**src/rtl/fast_scan_ctrl.sv**
```systemverilog
// fast_scan_ctrl: raster-scan sequencer for the FAST corner front end.
// Tracks col/row, drives line-buffer writes and flags completed windows.
`timescale 1ns/1ps
module fast_scan_ctrl #(
  parameter int COL_NUM         = 640,
  parameter int ROW_NUM         = 480,
  parameter int FAST_PATCH_SIZE = 7,
  parameter int PIXEL_WIDTH     = 8,
  localparam int R   = FAST_PATCH_SIZE / 2,
  localparam int NLB = FAST_PATCH_SIZE - 1,
  localparam int CW  = $clog2(COL_NUM),
  localparam int RW  = $clog2(ROW_NUM),
  localparam int LW  = $clog2(NLB)
) (
  input  logic           clk,
  input  logic           rst,
  input  logic           ce,
  input  logic           frame_start,
  input  logic           s_valid,
  output logic           s_ready,
  output logic           lb_wr_en,
  output logic [CW-1:0]  lb_wr_addr,
  output logic [NLB-1:0] lb_wr_sel,
  output logic [LW-1:0]  lb_rd_base,
  output logic           win_valid,
  input  logic           m_ready,
  output logic [CW-1:0]  center_x,
  output logic [RW-1:0]  center_y,
  output logic           frame_done,
  output logic           busy
);

  if (PIXEL_WIDTH < 1 || FAST_PATCH_SIZE < 3 ||
      FAST_PATCH_SIZE % 2 == 0) begin : g_bad_cfg
    $error("fast_scan_ctrl: bad parameters");
  end

  localparam logic [CW-1:0] C_LAST = CW'(COL_NUM - 1);
  localparam logic [RW-1:0] R_LAST = RW'(ROW_NUM - 1);
  localparam logic [RW-1:0] R_FILL = RW'(NLB - 1);
  localparam logic [CW-1:0] C_MIN  = CW'(2 * R);
  localparam logic [RW-1:0] R_MIN  = RW'(2 * R);
  localparam logic [CW-1:0] C_OFF  = CW'(R);
  localparam logic [RW-1:0] R_OFF  = RW'(R);
  localparam logic [LW-1:0] B_LAST = LW'(NLB - 1);

  typedef enum logic [1:0] {
    IDLE,
    FILL,
    RUN,
    DONE
  } state_t;

  state_t state, state_nxt;

  logic [CW-1:0] col;
  logic [RW-1:0] row;
  logic accept;
  logic col_wrap;
  logic start;
  logic win_set;
  logic win_pop;

  assign s_ready  = ce & ((state == FILL) | (state == RUN))
                  & (~win_valid | m_ready);
  assign accept   = s_valid & s_ready;
  assign col_wrap = accept & (col == C_LAST);
  assign start    = ce & frame_start & (state == IDLE);
  assign win_set  = accept & (col >= C_MIN) & (row >= R_MIN);
  assign win_pop  = ce & win_valid & m_ready;

  assign lb_wr_en   = accept;
  assign lb_wr_addr = col;
  assign frame_done = (state == DONE);
  assign busy       = (state != IDLE);

  always_comb begin
    state_nxt = state;
    unique case (state)
      IDLE: if (start) state_nxt = FILL;
      FILL: if (col_wrap && row == R_FILL) state_nxt = RUN;
      RUN:  if (col_wrap && row == R_LAST) state_nxt = DONE;
      DONE: if (ce) state_nxt = IDLE;
      default: state_nxt = IDLE;
    endcase
  end

  always_ff @(posedge clk or negedge rst) begin
    if (!rst) state <= IDLE;
    else      state <= state_nxt;
  end

  // sel/base restart with the frame so row 0 always lands in buffer 0
  always_ff @(posedge clk or negedge rst) begin
    if (!rst) begin
      col        <= '0;
      row        <= '0;
      lb_wr_sel  <= NLB'(1);
      lb_rd_base <= '0;
    end else if (start) begin
      col        <= '0;
      row        <= '0;
      lb_wr_sel  <= NLB'(1);
      lb_rd_base <= '0;
    end else if (accept) begin
      if (col == C_LAST) begin
        col       <= '0;
        row       <= row + RW'(1);
        lb_wr_sel <= {lb_wr_sel[NLB-2:0], lb_wr_sel[NLB-1]};
        if (row >= R_FILL)
          lb_rd_base <= (lb_rd_base == B_LAST) ? '0
                      : lb_rd_base + LW'(1);
      end else begin
        col <= col + CW'(1);
      end
    end
  end

  always_ff @(posedge clk or negedge rst) begin
    if (!rst) begin
      win_valid <= 1'b0;
      center_x  <= '0;
      center_y  <= '0;
    end else if (win_set) begin
      win_valid <= 1'b1;
      center_x  <= col - C_OFF;
      center_y  <= row - R_OFF;
    end else if (win_pop) begin
      win_valid <= 1'b0;
    end
  end

endmodule
```
**config.mk**
```make
export PLATFORM = asap7
export DESIGN_NAME = fast_scan_ctrl
export DESIGN_NICKNAME = d
export VERILOG_FILES = /design/src/rtl/fast_scan_ctrl.sv
export SDC_FILE = /design/constraint.sdc
export NUM_CORES = 1
export LEC_CHECK = 0
export BUFFER_PORTS_ARGS = -buffer_cell BUFx2_ASAP7_75t_R
export CORE_ASPECT_RATIO = 1.2
export CORE_UTILIZATION = 50
export CORNER = TC
export CTS_CLUSTER_DIAMETER = 8
export CTS_CLUSTER_SIZE = 12
export DETAILED_ROUTE_END_ITERATION = 8
export GPL_ROUTABILITY_DRIVEN = 0
export PLACE_DENSITY = 0.83
export SLEW_MARGIN = 0
export SYNTH_ARGS = -nofsm -noshare
export SYNTH_HDL_FRONTEND = slang
export SYNTH_SLANG_ARGS = --single-unit
export TNS_END_PERCENT = 20
```
**constraint.sdc**
```tcl
# times in ps, capacitances in fF
create_clock -name clk -period 940 [get_ports clk]
set_input_delay 47 -clock clk [delete_from_list [all_inputs] [get_ports clk]]
set_output_delay 47 -clock clk [all_outputs]
set_load 1 [all_outputs]
```
==> summary.md, run 1 <==
| Metric | Value |
|---|---|
| Synthesized area per cell | 0.140 µm² |
| M2 wire length | 255 µm |
| Clk pwr share | 11.4% |
| Initial core utilization | 51.8% |
| Worst EP required | 981 ps |
| Peak VDD IR | 1.10 mV |
| DR DRC count | 0 |
| Clk sinks | 50 |
| Tcrit/Tclk final | 38.1% |
| Overflow after GRT | 0 |
| Distinct cells, synth | 36 |
| Final-stage net count | 391 |
| CP startpoint kind | flip-flop |
| Routed vias | 2843 |
| CTS tree | done |
| Vias in the first global route | 2673 |
| HP Class | in2reg |
| First-pass DRT Iterations | 3 |
| Worst-Margin Slew | 221 ps |
| Synth area leaders | DFFASRHQNx1 (46%), XNOR2x2 (5.4%), AO21x1 (5.0%) |
| Hold slack | 10.9 ps |
| Final WL | 708 µm |
| Routed WL per cell | 1.55 µm |
| Synthesized instance count | 296 |
| Later-pin clock latency in the skew report | 56 ps |
| Leakage Power | 0.0331 µW |
| Largest family of logic cells by synthesized area | simple AND/OR/NAND/NOR gates |
| Iteration-0 DRC Markers | 48 |
| Yosys top cell area share | 45.6% |
| Pre-CTS WS | 590 ps |
| Main synth FF type | DFFASRHQNx1 |
| Synth async-reset ratio | 100% |
| Simple logic cell fraction of the synthesized area | 23.6% |
| Crit Path Max Fanout | 13 |
| Sequential share of the synthesized area | 45.6% |
| DIE AREA | 124 µm² |
| Max Cap Viol | 0 |
| Buffers on Ports | 48 |
| Final Non-Filler Cells | 457 |
| Worst slew margin | 30.8% |
| Complex-gate fraction of the synthesized area | 14.5% |
| Hold Crit Depth | 3 |
| Placement row count | 36 |
| Number of cells upsized or downsized after cts | 0 |
| Post-synthesis adder-cell area fraction | 0% |
| Switching Power | 90.3 µW |
| H-tree Lvls | 2 |
| Final Slew Violations | 0 |
| Power per cell area | 5090 nW/µm² |
| Gate power share | 46.5% |
| Synth-to-Final Area Change | 17.1% |
| Commonest cells post-synth | DFFASRHQNx1 (50), INVx1 (45), AO21x1 (24) |
| XOR/XNOR Fraction of Synth Area | 8.13% |
| Final Hold Viols | 0 |
| FF-to-FF path depth | 5 |
| Worst path arrival time | 400 ps |
| Largest net degree at the start of global routing | 51 |
| First-pass GRT wire length | 1200 µm |
| Max layer used | M5 |
| P_int | 157 µW |
| Netlist Area Pre-Place | 41.6 µm² |
| Clk_skew | 5.79 ps |
| Layout cell share with drive strength beyond 1 | 33.2% |
| Hold bufs inserted after CTS | 0 |
| Sequential power share | 42.0% |
| M3 WL | 369 µm |
| Net Sw Frac | 36.5% |
| IO Count | 49 |
| CTS root buffer | BUFx2 |
| Min Tclk post-route | 358 ps |
| Core Region | 80.3 µm² |
| Status | completed |
| GRT Total Usage | 7.18% |
| Clock tree buffer depth | 2 |
| CP endpoint kind | flip-flop |
| Setup tns final | 0 ps |
| Clock transition at path regs | 42 ps |
| Final design utilization | 60.6% |
| Area leader, netlist | DFFASRHQNx1 |
| RSZ-0062 raised after global routing | false |
| Ys Warns | 1 |
| Total CTS buffers | 5 |
| HPWL Detailed | 537 µm |
| Vias/cell | 6.22 |
| Die extent in x | 10.3 µm |
| WL M4 | 58 µm |
| # Post-CTS Setup Buffers | 0 |
| WS Path Type | reg2reg |
| Detail Route Antenna Nets | 0 |
| Final Setup Violations | 0 |
| Placed insts | 450 |
| Die height | 12.0 µm |
| Top-count cell post-synth | DFFASRHQNx1 |
| Setup WS post-layout | 582 ps |
| Max Fclk | 2790 MHz |
| Diode count | 0 |
| Register bit total from synthesis | 50 |
power by group through the flow:
stage | Clock (µW) | Sequential, µW | Combinational [µW]
after floorplan | 0 | 100 | 96.4
after global placement | 0 | 106 | 115
after detailed placement | 0 | 106 | 116
after CTS | 28.6 | 104 | 116
after global routing | 30.6 | 106 | 122
final | 28.3 | 104 | 115
registers in the layout, indices dropped and copies added, names as in the netlist:
register / flops
lb_rd_base: 3
lb_wr_sel: 6
lb_wr_addr: 10
state: 2
center_y: 9
center_x: 10
row: 9
win_valid: 1
layout make-up:
type	count	area (µm²)
clock buffers	6	0.539
fillers	456	31.6
well taps	72	2.10
clock inverters	1	0.0729
repair buffers	49	3.59
flip-flops and latches	50	19.0
inverters	46	2.03
multi-input cells	183	19.2
tie cells	50	2.19
cells by family after synthesis:
family | Yosys count
and+or+nand+nor | 103
DFF | 50
other | 1
xor gates and xnor gates | 21
buffers and inverters | 62
AOI/OAI and AO/OA | 59
placed cells by master, fill, tap and decap left out, types with 2 or more instances in the layout:
cell type and instances:
OA21x2 18, OAI21x1 6, AND4x1 2, OR4x1 8, XNOR2x2 14, NOR2x1 13, BUFx2 53, OR4x2 3
NAND2x1 22, AND5x1 2, AND3x2 4, OR3x1 10, AO21x1 24, OA211x2 7, INVx1 45, DFFASRHQNx1 50
OR2x2 4, NOR3x1 2, AND3x1 16, XOR2x2 6, AND2x2 11, TIEHIx1 50
worst max-delay path: stages, from the launching register on:
cell and delay, ps:
DFFASRHQNx1 84, OR3x1 66, OR4x2 68, NOR2x1 49
AND5x1 51, OA21x2 23
stage by stage:
| step | cell area, µm² | total power (µW) |
|---|---|---|
| finish | 48.7 | 248 |
| global placement | 48.1 | 220 |
| floorplan | 43.7 | 197 |
| CTS | 48.7 | 249 |
| global route | 48.7 | 259 |
| detailed placement | 48.1 | 222 |
per-layer routing:
| layer | vias up | GRT usage [%] |
|---|---|---|
| M6 | 0 | 0 |
| M2 | 1560 | 15.3 |
| M3 | 160 | 15.4 |
| M7 | - | 0 |
| M4 | 31 | 1.99 |
| M5 | 0 | 2.22 |
| M1 | 1092 | - |
path summary, 6_finish.rpt:
path                                from             to  slack (ps)
setup / recovery           lb_wr_addr[1]  lb_rd_base[1]         582
min in group asynchronous            rst      win_valid          30
max in group asynchronous            rst   lb_wr_sel[0]         826
hold reg to reg              center_y[4]    center_y[4]          67
setup reg to reg           lb_wr_addr[1]  lb_rd_base[1]         582
hold / removal                   m_ready      win_valid          11
Power figures use the tool's default switching activity.
==> run 2: changes to the inputs <==
Settings changed: ABC_AREA from default to 1, PLACE_DENSITY 0.83 to 0.82.
Clock period 940 ps to 330 ps, I/O delays scaled along.
==> summary.md, run 2 <==
| Metric | Value |
|---|---|
| Status | completed |
| Worst-Margin Slew | 146 ps (-75.9 ps) |
| # fillers | 472 (+3.5%) |
| Placed cell area | 52.6 µm² (+9.4%) |
| Final Hold Viols | 0 (unchanged) |
| DR DRC count | 0 (unchanged) |
| Final WL | 795 µm (+12%) |
| HPWL Detailed | 626 µm (+16%) |
| Clock transition at path regs | 50 ps (+8 ps) |
| Clock tree buffer depth | 2 (unchanged) |
| WL M4 | 75 µm (+29%) |
| Detail Route Antenna Nets | 0 (unchanged) |
| M2 Track Usage GR | 15.4% (+0.026 points) |
| Vias/cell | 5.91 (-5.0%) |
| Commonest cells after routing, fill and taps aside | BUFx2 (64), INVx1 (62), DFFASRHQNx1 (50), TIEHIx1 (50), NAND2x1 (37) |
| H-tree Lvls | 2 (unchanged) |
| Leakage Power | 0.0384 µW (+16%) |
| IO Count | 49 (unchanged) |
| DIE AREA | 131 µm² (+6.2%) |
| WS Path Type | reg2reg |
| Worst path arrival time | 352 ps (-48 ps) |
| Synth async-reset ratio | 100% (unchanged) |
| Most used routing layer | M3 |
| FF-to-FF path depth | 8 (+3) |
| Diode count | 0 (unchanged) |
| CP startpoint kind | flip-flop |
| Largest net degree at the start of global routing | 32 (-37%) |
| Routed WL per cell | 1.53 µm (-0.93%) |
| Die height | 12.4 µm (+3.1%) |
| Crit Path Max Fanout | 17 (+4) |
| Buffers on Ports | 48 (unchanged) |
| Power per cell area | 13400 nW/µm² (+160%) |
| Distinct cells, synth | 31 (-14%) |
| Post-Layout Inst Area | 54.1 µm² (+11%) |
| Overflow after GRT | 0 (unchanged) |
| Final Slew Violations | 0 (unchanged) |
| Top-count cell post-synth | INVx1 |
| Peak VDD IR | 3.68 mV (+230%) |
| Clk sinks | 50 (unchanged) |
| Initial core utilization | 50.8% (-1.0 points) |
| Commonest cells post-synth | INVx1 (62), DFFASRHQNx1 (50), NAND2x1 (37) |
| M3 usage | 17.9% (+2.6 points) |
| Vias in the first global route | 3019 (+13%) |
| Layout cell share with drive strength beyond 1 | 29.0% (-4.3 points) |
| Ys Warns | 1 (unchanged) |
| Worst EP required | 369 ps (-612 ps) |
| Sequential share of the synthesized area | 42.4% (-3.2 points) |
| Netlist Area Pre-Place | 44.7 µm² (+7.6%) |
| Final-stage net count | 447 (+14%) |
| Placement row count | 38 (+5.6%) |
| Core Region | 88.1 µm² (+9.7%) |
| CTS tree | done |
| Tot Pwr | 727 µW (+190%) |
| Tcrit/Tclk final | 95.0% (+57 points) |
| Main synth FF type | DFFASRHQNx1 |
| Synth area leaders | DFFASRHQNx1 (42%), NAND2x1 (7.2%), OAI21x1 (6.8%) |
| Yosys top cell area share | 42.4% (-3.2 points) |
| Worst slew margin | 54.5% (+24 points) |
| Die extent in x | 10.6 µm (+3.0%) |
| Iteration-0 DRC Markers | 77 (+60%) |
| Final Setup Violations | 0 (unchanged) |
| Synthesized instance count | 323 (+9.1%) |
| Later-pin clock latency in the skew report | 59 ps (+3 ps) |
| # Post-CTS Setup Buffers | 0 (unchanged) |
| Register bit total from synthesis | 50 (unchanged) |
| CTS root buffer | BUFx2 |
| RSZ-0062 raised after global routing | false |
| First-pass GRT wire length | 1330 µm (+11%) |
| Synthesized area per cell | 0.138 µm² (-1.4%) |
| Min Tclk post-route | 313 ps (-45.0 ps) |
| Synth-to-Final Area Change | 20.9% |
| Commonest non-fill, non-tap cell in the layout | BUFx2 |
| Max Cap Viol | 0 (unchanged) |
| Max Fclk | 3190 MHz (+14%) |
| First-pass DRT Iterations | 3 (unchanged) |
| Routed vias | 3062 (+7.7%) |
| Setup tns final | 0 ps (unchanged) |
| Area leader, netlist | DFFASRHQNx1 |
| Clk_skew | 8.08 ps (+2.29 ps) |
| HP Class | in2async |
| Total CTS buffers | 5 (unchanged) |
| M2 wire length | 255 µm (unchanged) |
| CP endpoint kind | flip-flop |
| Global routing usage on M4 | 2.08% (+0.094 points) |
| M3 WL | 441 µm (+20%) |
| GRT Total Usage | 7.72% (+0.54 points) |
run 2: worst max-delay path, cell delays in order (launching register included):
cell and delay [ps]:
DFFASRHQNx1 84, INVx2 22, NAND2x2 26, NOR2x1 21
NAND2x1 26, NOR2x2 19, NOR2x2 41, NOR2x2 32
AOI21x1 16
run 2: kinds of logic after synthesis:
group                     Yosys count  share of synthesized area [%]
buffers and inverters              74                           9.09
AOI/OAI and AO/OA                  78                           20.0
xor gates and xnor gates           11                           3.98
and+or+nand+nor                   109                           24.5
other                               1                         0.0978
DFF                                50                           42.4
run 2: timing repair:
action                    in CTS  in global routing
hold endpoints to repair      39                  0
hold buffers                  11                  0
resized for setup              0                  0
run 2: path summary, 6_finish.rpt:
path / startpoint / endpoint / slack, ps
setup / recovery: lb_wr_addr[0] / lb_rd_base[0] / 17
hold / removal: rst / center_x[1] / 7
setup reg to reg: lb_wr_addr[0] / lb_rd_base[0] / 17
hold reg to reg: center_y[3] / center_y[3] / 53
max in group asynchronous: rst / lb_rd_base[0] / 229
min in group clk: s_valid / lb_wr_addr[1] / 13
run 2: area by class of cell:
type / instances / area, µm² / area share [%]
clock inverters: 2 / 0.146 / 0.270
inverters: 64 / 2.83 / 5.23
tie cells: 50 / 2.19 / 4.04
well taps: 76 / 2.22 / 4.10
repair buffers: 72 / 5.55 / 10.3
multi-input cells: 198 / 21.7 / 40.1
clock buffers: 6 / 0.539 / 0.997
flip-flops and latches: 50 / 19.0 / 35.0
run 2: power by group:
part | switching, µW | internal, µW
registers | 39.8 | 220
clock network | 58.1 | 28.3
logic | 209 | 171
run 2: layer usage:
| metal | part of all wire (%) | vias up |
|---|---|---|
| M6 | 0 | 0 |
| M1 | - | 1198 |
| M4 | 9.4 | 27 |
| M7 | 0 | - |
| M3 | 55 | 146 |
| M2 | 32 | 1691 |
| M5 | 2.9 | 0 |
run 2: metrics by stage:
step	setup slack (ps)	utilization [%]	cells	hold slack (ps)
final	16.6	61.4	518	6.70
after floorplan	38.2	-	372	-10.2
after global placement	31.3	59.7	499	49.0
after CTS	20.3	61.4	518	7.32
after global routing	7.48	61.4	518	9.34
after detailed placement	27.8	59.7	499	49.8
==> run 3: changes to the inputs <==
--- a/config.mk
+++ b/config.mk
@@ -15,4 +15,5 @@
 export DETAILED_ROUTE_END_ITERATION = 8
 export GPL_ROUTABILITY_DRIVEN = 0
+export MAX_ROUTING_LAYER = M5
 export PLACE_DENSITY = 0.82
 export SLEW_MARGIN = 0
==> constraint.sdc (replaced) <==
# times in ps, capacitances in fF
create_clock -name clk -period 330 [get_ports clk]
set_input_delay 16.5 -clock clk [delete_from_list [all_inputs] [get_ports clk]]
set_output_delay 16.5 -clock clk [all_outputs]
set_load 5 [all_outputs]
==> summary.md, run 3 (synthesis results as in run 2) <==
| Metric | Value |
|---|---|
| Final Hold Viols | 0 (unchanged) |
| Number of cells upsized or downsized after cts | 0 (unchanged) |
| Final Slew Violations | 0 (unchanged) |
| Min Tclk post-route | 313 ps (+0.0358 ps) |
| RSZ-0062 raised after global routing | false |
| Pre-CTS WS | 28.5 ps (+0.633 ps) |
| DIE AREA | 131 µm² (unchanged) |
| Die extent in x | 10.6 µm (unchanged) |
| Total CTS buffers | 5 (unchanged) |
| Post-Layout Inst Area | 54.1 µm² (unchanged) |
| Status | completed |
| Routed vias | 3017 (-1.5%) |
| Max Cap Viol | 0 (unchanged) |
| Tot Pwr | 807 µW (+11%) |
| Setup tns final | 0 ps (unchanged) |
| Detail Route Antenna Nets | 0 (unchanged) |
| Routed WL per cell | 1.54 µm (+0.25%) |
| Worst slew margin | 55.7% (+1.2 points) |
| Commonest cells after routing, fill and taps aside | BUFx2 (64), INVx1 (62), DFFASRHQNx1 (50), TIEHIx1 (50), NAND2x1 (37) |
| CTS root buffer | BUFx2 |
| Max stage delay on crit path | 84 ps (about the same) |
| Placed cell area | 52.6 µm² (unchanged) |
| Top delay family on crit path | simple AND/OR/NAND/NOR gates |
| Leakage Power | 0.0384 µW (unchanged) |
| Peak VDD IR | 5.13 mV (+40%) |
| First-pass DRT Iterations | 2 (-1) |
| Later-pin clock latency in the skew report | 59 ps (about the same) |
| HP Class | in2async |
| Tcrit/Tclk final | 95.0% (about the same) |
| HPWL Detailed | 634 µm (+1.3%) |
| Most Frequent Cell on Critical Path | NOR2x2 |
| Max Fclk | 3190 MHz (about the same) |
| Overflow after GRT | 0 (unchanged) |
| Setup WS post-layout | 16.6 ps (-0.0358 ps) |
| Final Setup Violations | 0 (unchanged) |
| H-tree Lvls | 2 (unchanged) |
| Worst EP required | 369 ps (about the same) |
| Clock tree buffer depth | 2 (unchanged) |
| Clk_skew | 7.62 ps (-0.456 ps) |
| Largest net degree at the start of global routing | 32 (unchanged) |
| # fillers | 466 (-1.3%) |
| WS Path Type | reg2reg |
| Final-stage net count | 447 (unchanged) |
| Iteration-0 DRC Markers | 59 (-23%) |
| Worst-Margin Slew | 142 ps (-3.68 ps) |
| Power per cell area | 14900 nW/µm² (+11%) |
| Initial core utilization | 50.8% (unchanged) |
| GRT Total Usage | 10.2% (+2.5 points) |
| Clk sinks | 50 (unchanged) |
| Vias in the first global route | 2995 (-0.79%) |
| Clock transition at path regs | 48 ps (-2 ps) |
| IO Count | 49 (unchanged) |
| Core Region | 88.1 µm² (unchanged) |
| Crit path cell chain | INVx2 -> NAND2x2 -> NOR2x1 -> NAND2x1 -> NOR2x2 -> NOR2x2 -> NOR2x2 -> AOI21x1 |
| Diode count | 0 (unchanged) |
| CP endpoint kind | flip-flop |
| Crit Path Max Fanout | 17 (unchanged) |
| Synth-to-Final Area Change | 20.9% (unchanged) |
| Worst path arrival time | 352 ps (about the same) |
| Layout cell share with drive strength beyond 1 | 29.0% (unchanged) |
| DR DRC count | 0 (unchanged) |
| Worst path slowest cell | DFFASRHQNx1 |
| Commonest non-fill, non-tap cell in the layout | BUFx2 |
| CTS tree | done |
| Die height | 12.4 µm (unchanged) |
| Final WL | 797 µm (+0.25%) |
| Vias/cell | 5.82 (-1.5%) |
| Placement row count | 38 (unchanged) |
| First-pass GRT wire length | 1330 µm (+0.23%) |
| Buffers on Ports | 48 (unchanged) |
| Worst path buffer plus inverter count | 1 (unchanged) |
| CP startpoint kind | flip-flop |
-- run 3: cell counts in the layout (fill, tap and decap cells not counted) --
No cell type changed its count.
-- run 3: worst min-delay path, cell delays in order --
cell and delay [ps]:
BUFx2 13, BUFx2 16, BUFx2 63
-- run 3: path summary, 6_finish.rpt --
path                                 end  slack [ps]  depth (start not counted)     startpoint
setup / recovery           lb_rd_base[0]          17                          8  lb_wr_addr[0]
hold / removal                 win_valid           6                          3            rst
setup reg to reg           lb_rd_base[0]          17                          8  lb_wr_addr[0]
hold reg to reg              center_y[4]          53                          1    center_y[4]
max in group asynchronous  lb_rd_base[0]         232                          4            rst
min in group clk                state[0]          16                          5    frame_start
-- run 3: where the power goes --
group / internal (µW) / total (µW) / switching, µW
Combinational: 173 / 460 / 287
Sequential: 220 / 260 / 40.1
Clock: 28.3 / 85.9 / 57.6
-- run 3: area by class of cell --
| cell class | instances | area, µm² | area share, % |
|---|---|---|---|
| Tie cell | 50 | 2.19 | 4.04 |
| Sequential cell | 50 | 19.0 | 35.0 |
| Timing Repair Buffer | 72 | 5.55 | 10.3 |
| Tap cell | 76 | 2.22 | 4.10 |
| Inverter | 64 | 2.83 | 5.23 |
| Multi-Input combinational cell | 198 | 21.7 | 40.1 |
| Clock inverter | 2 | 0.146 | 0.270 |
| Clock buffer | 6 | 0.539 | 0.997 |
-- run 3: layer usage --
metal  global-route usage [%]  wire length (µm)  vias to the layer above
M4                       1.83                60                       26
M7                          -                 0                        -
M1                          -                 -                     1198
M2                       15.1               261                     1664
M6                          -                 0                        0
M3                       18.5               449                      129
M5                       2.20                25                        0
-- run 3: per-stage QoR --
stage | utilization, % | instances | hold slack [ps]
finish | 61.4 | 518 | 6.34
detailed placement | 59.7 | 499 | 49.7
global route | 61.4 | 518 | 8.10
global placement | 59.7 | 499 | 49.0
CTS | 61.4 | 518 | 7.09
floorplan | - | 372 | -10.2
-- run 3: timing repair --
action / CTS / global route
hold endpoints to repair: 39 / 0
endpoints found under the setup margin: 0 / 0
setup buffers: 0 / 0
hold buffers: 11 / 0
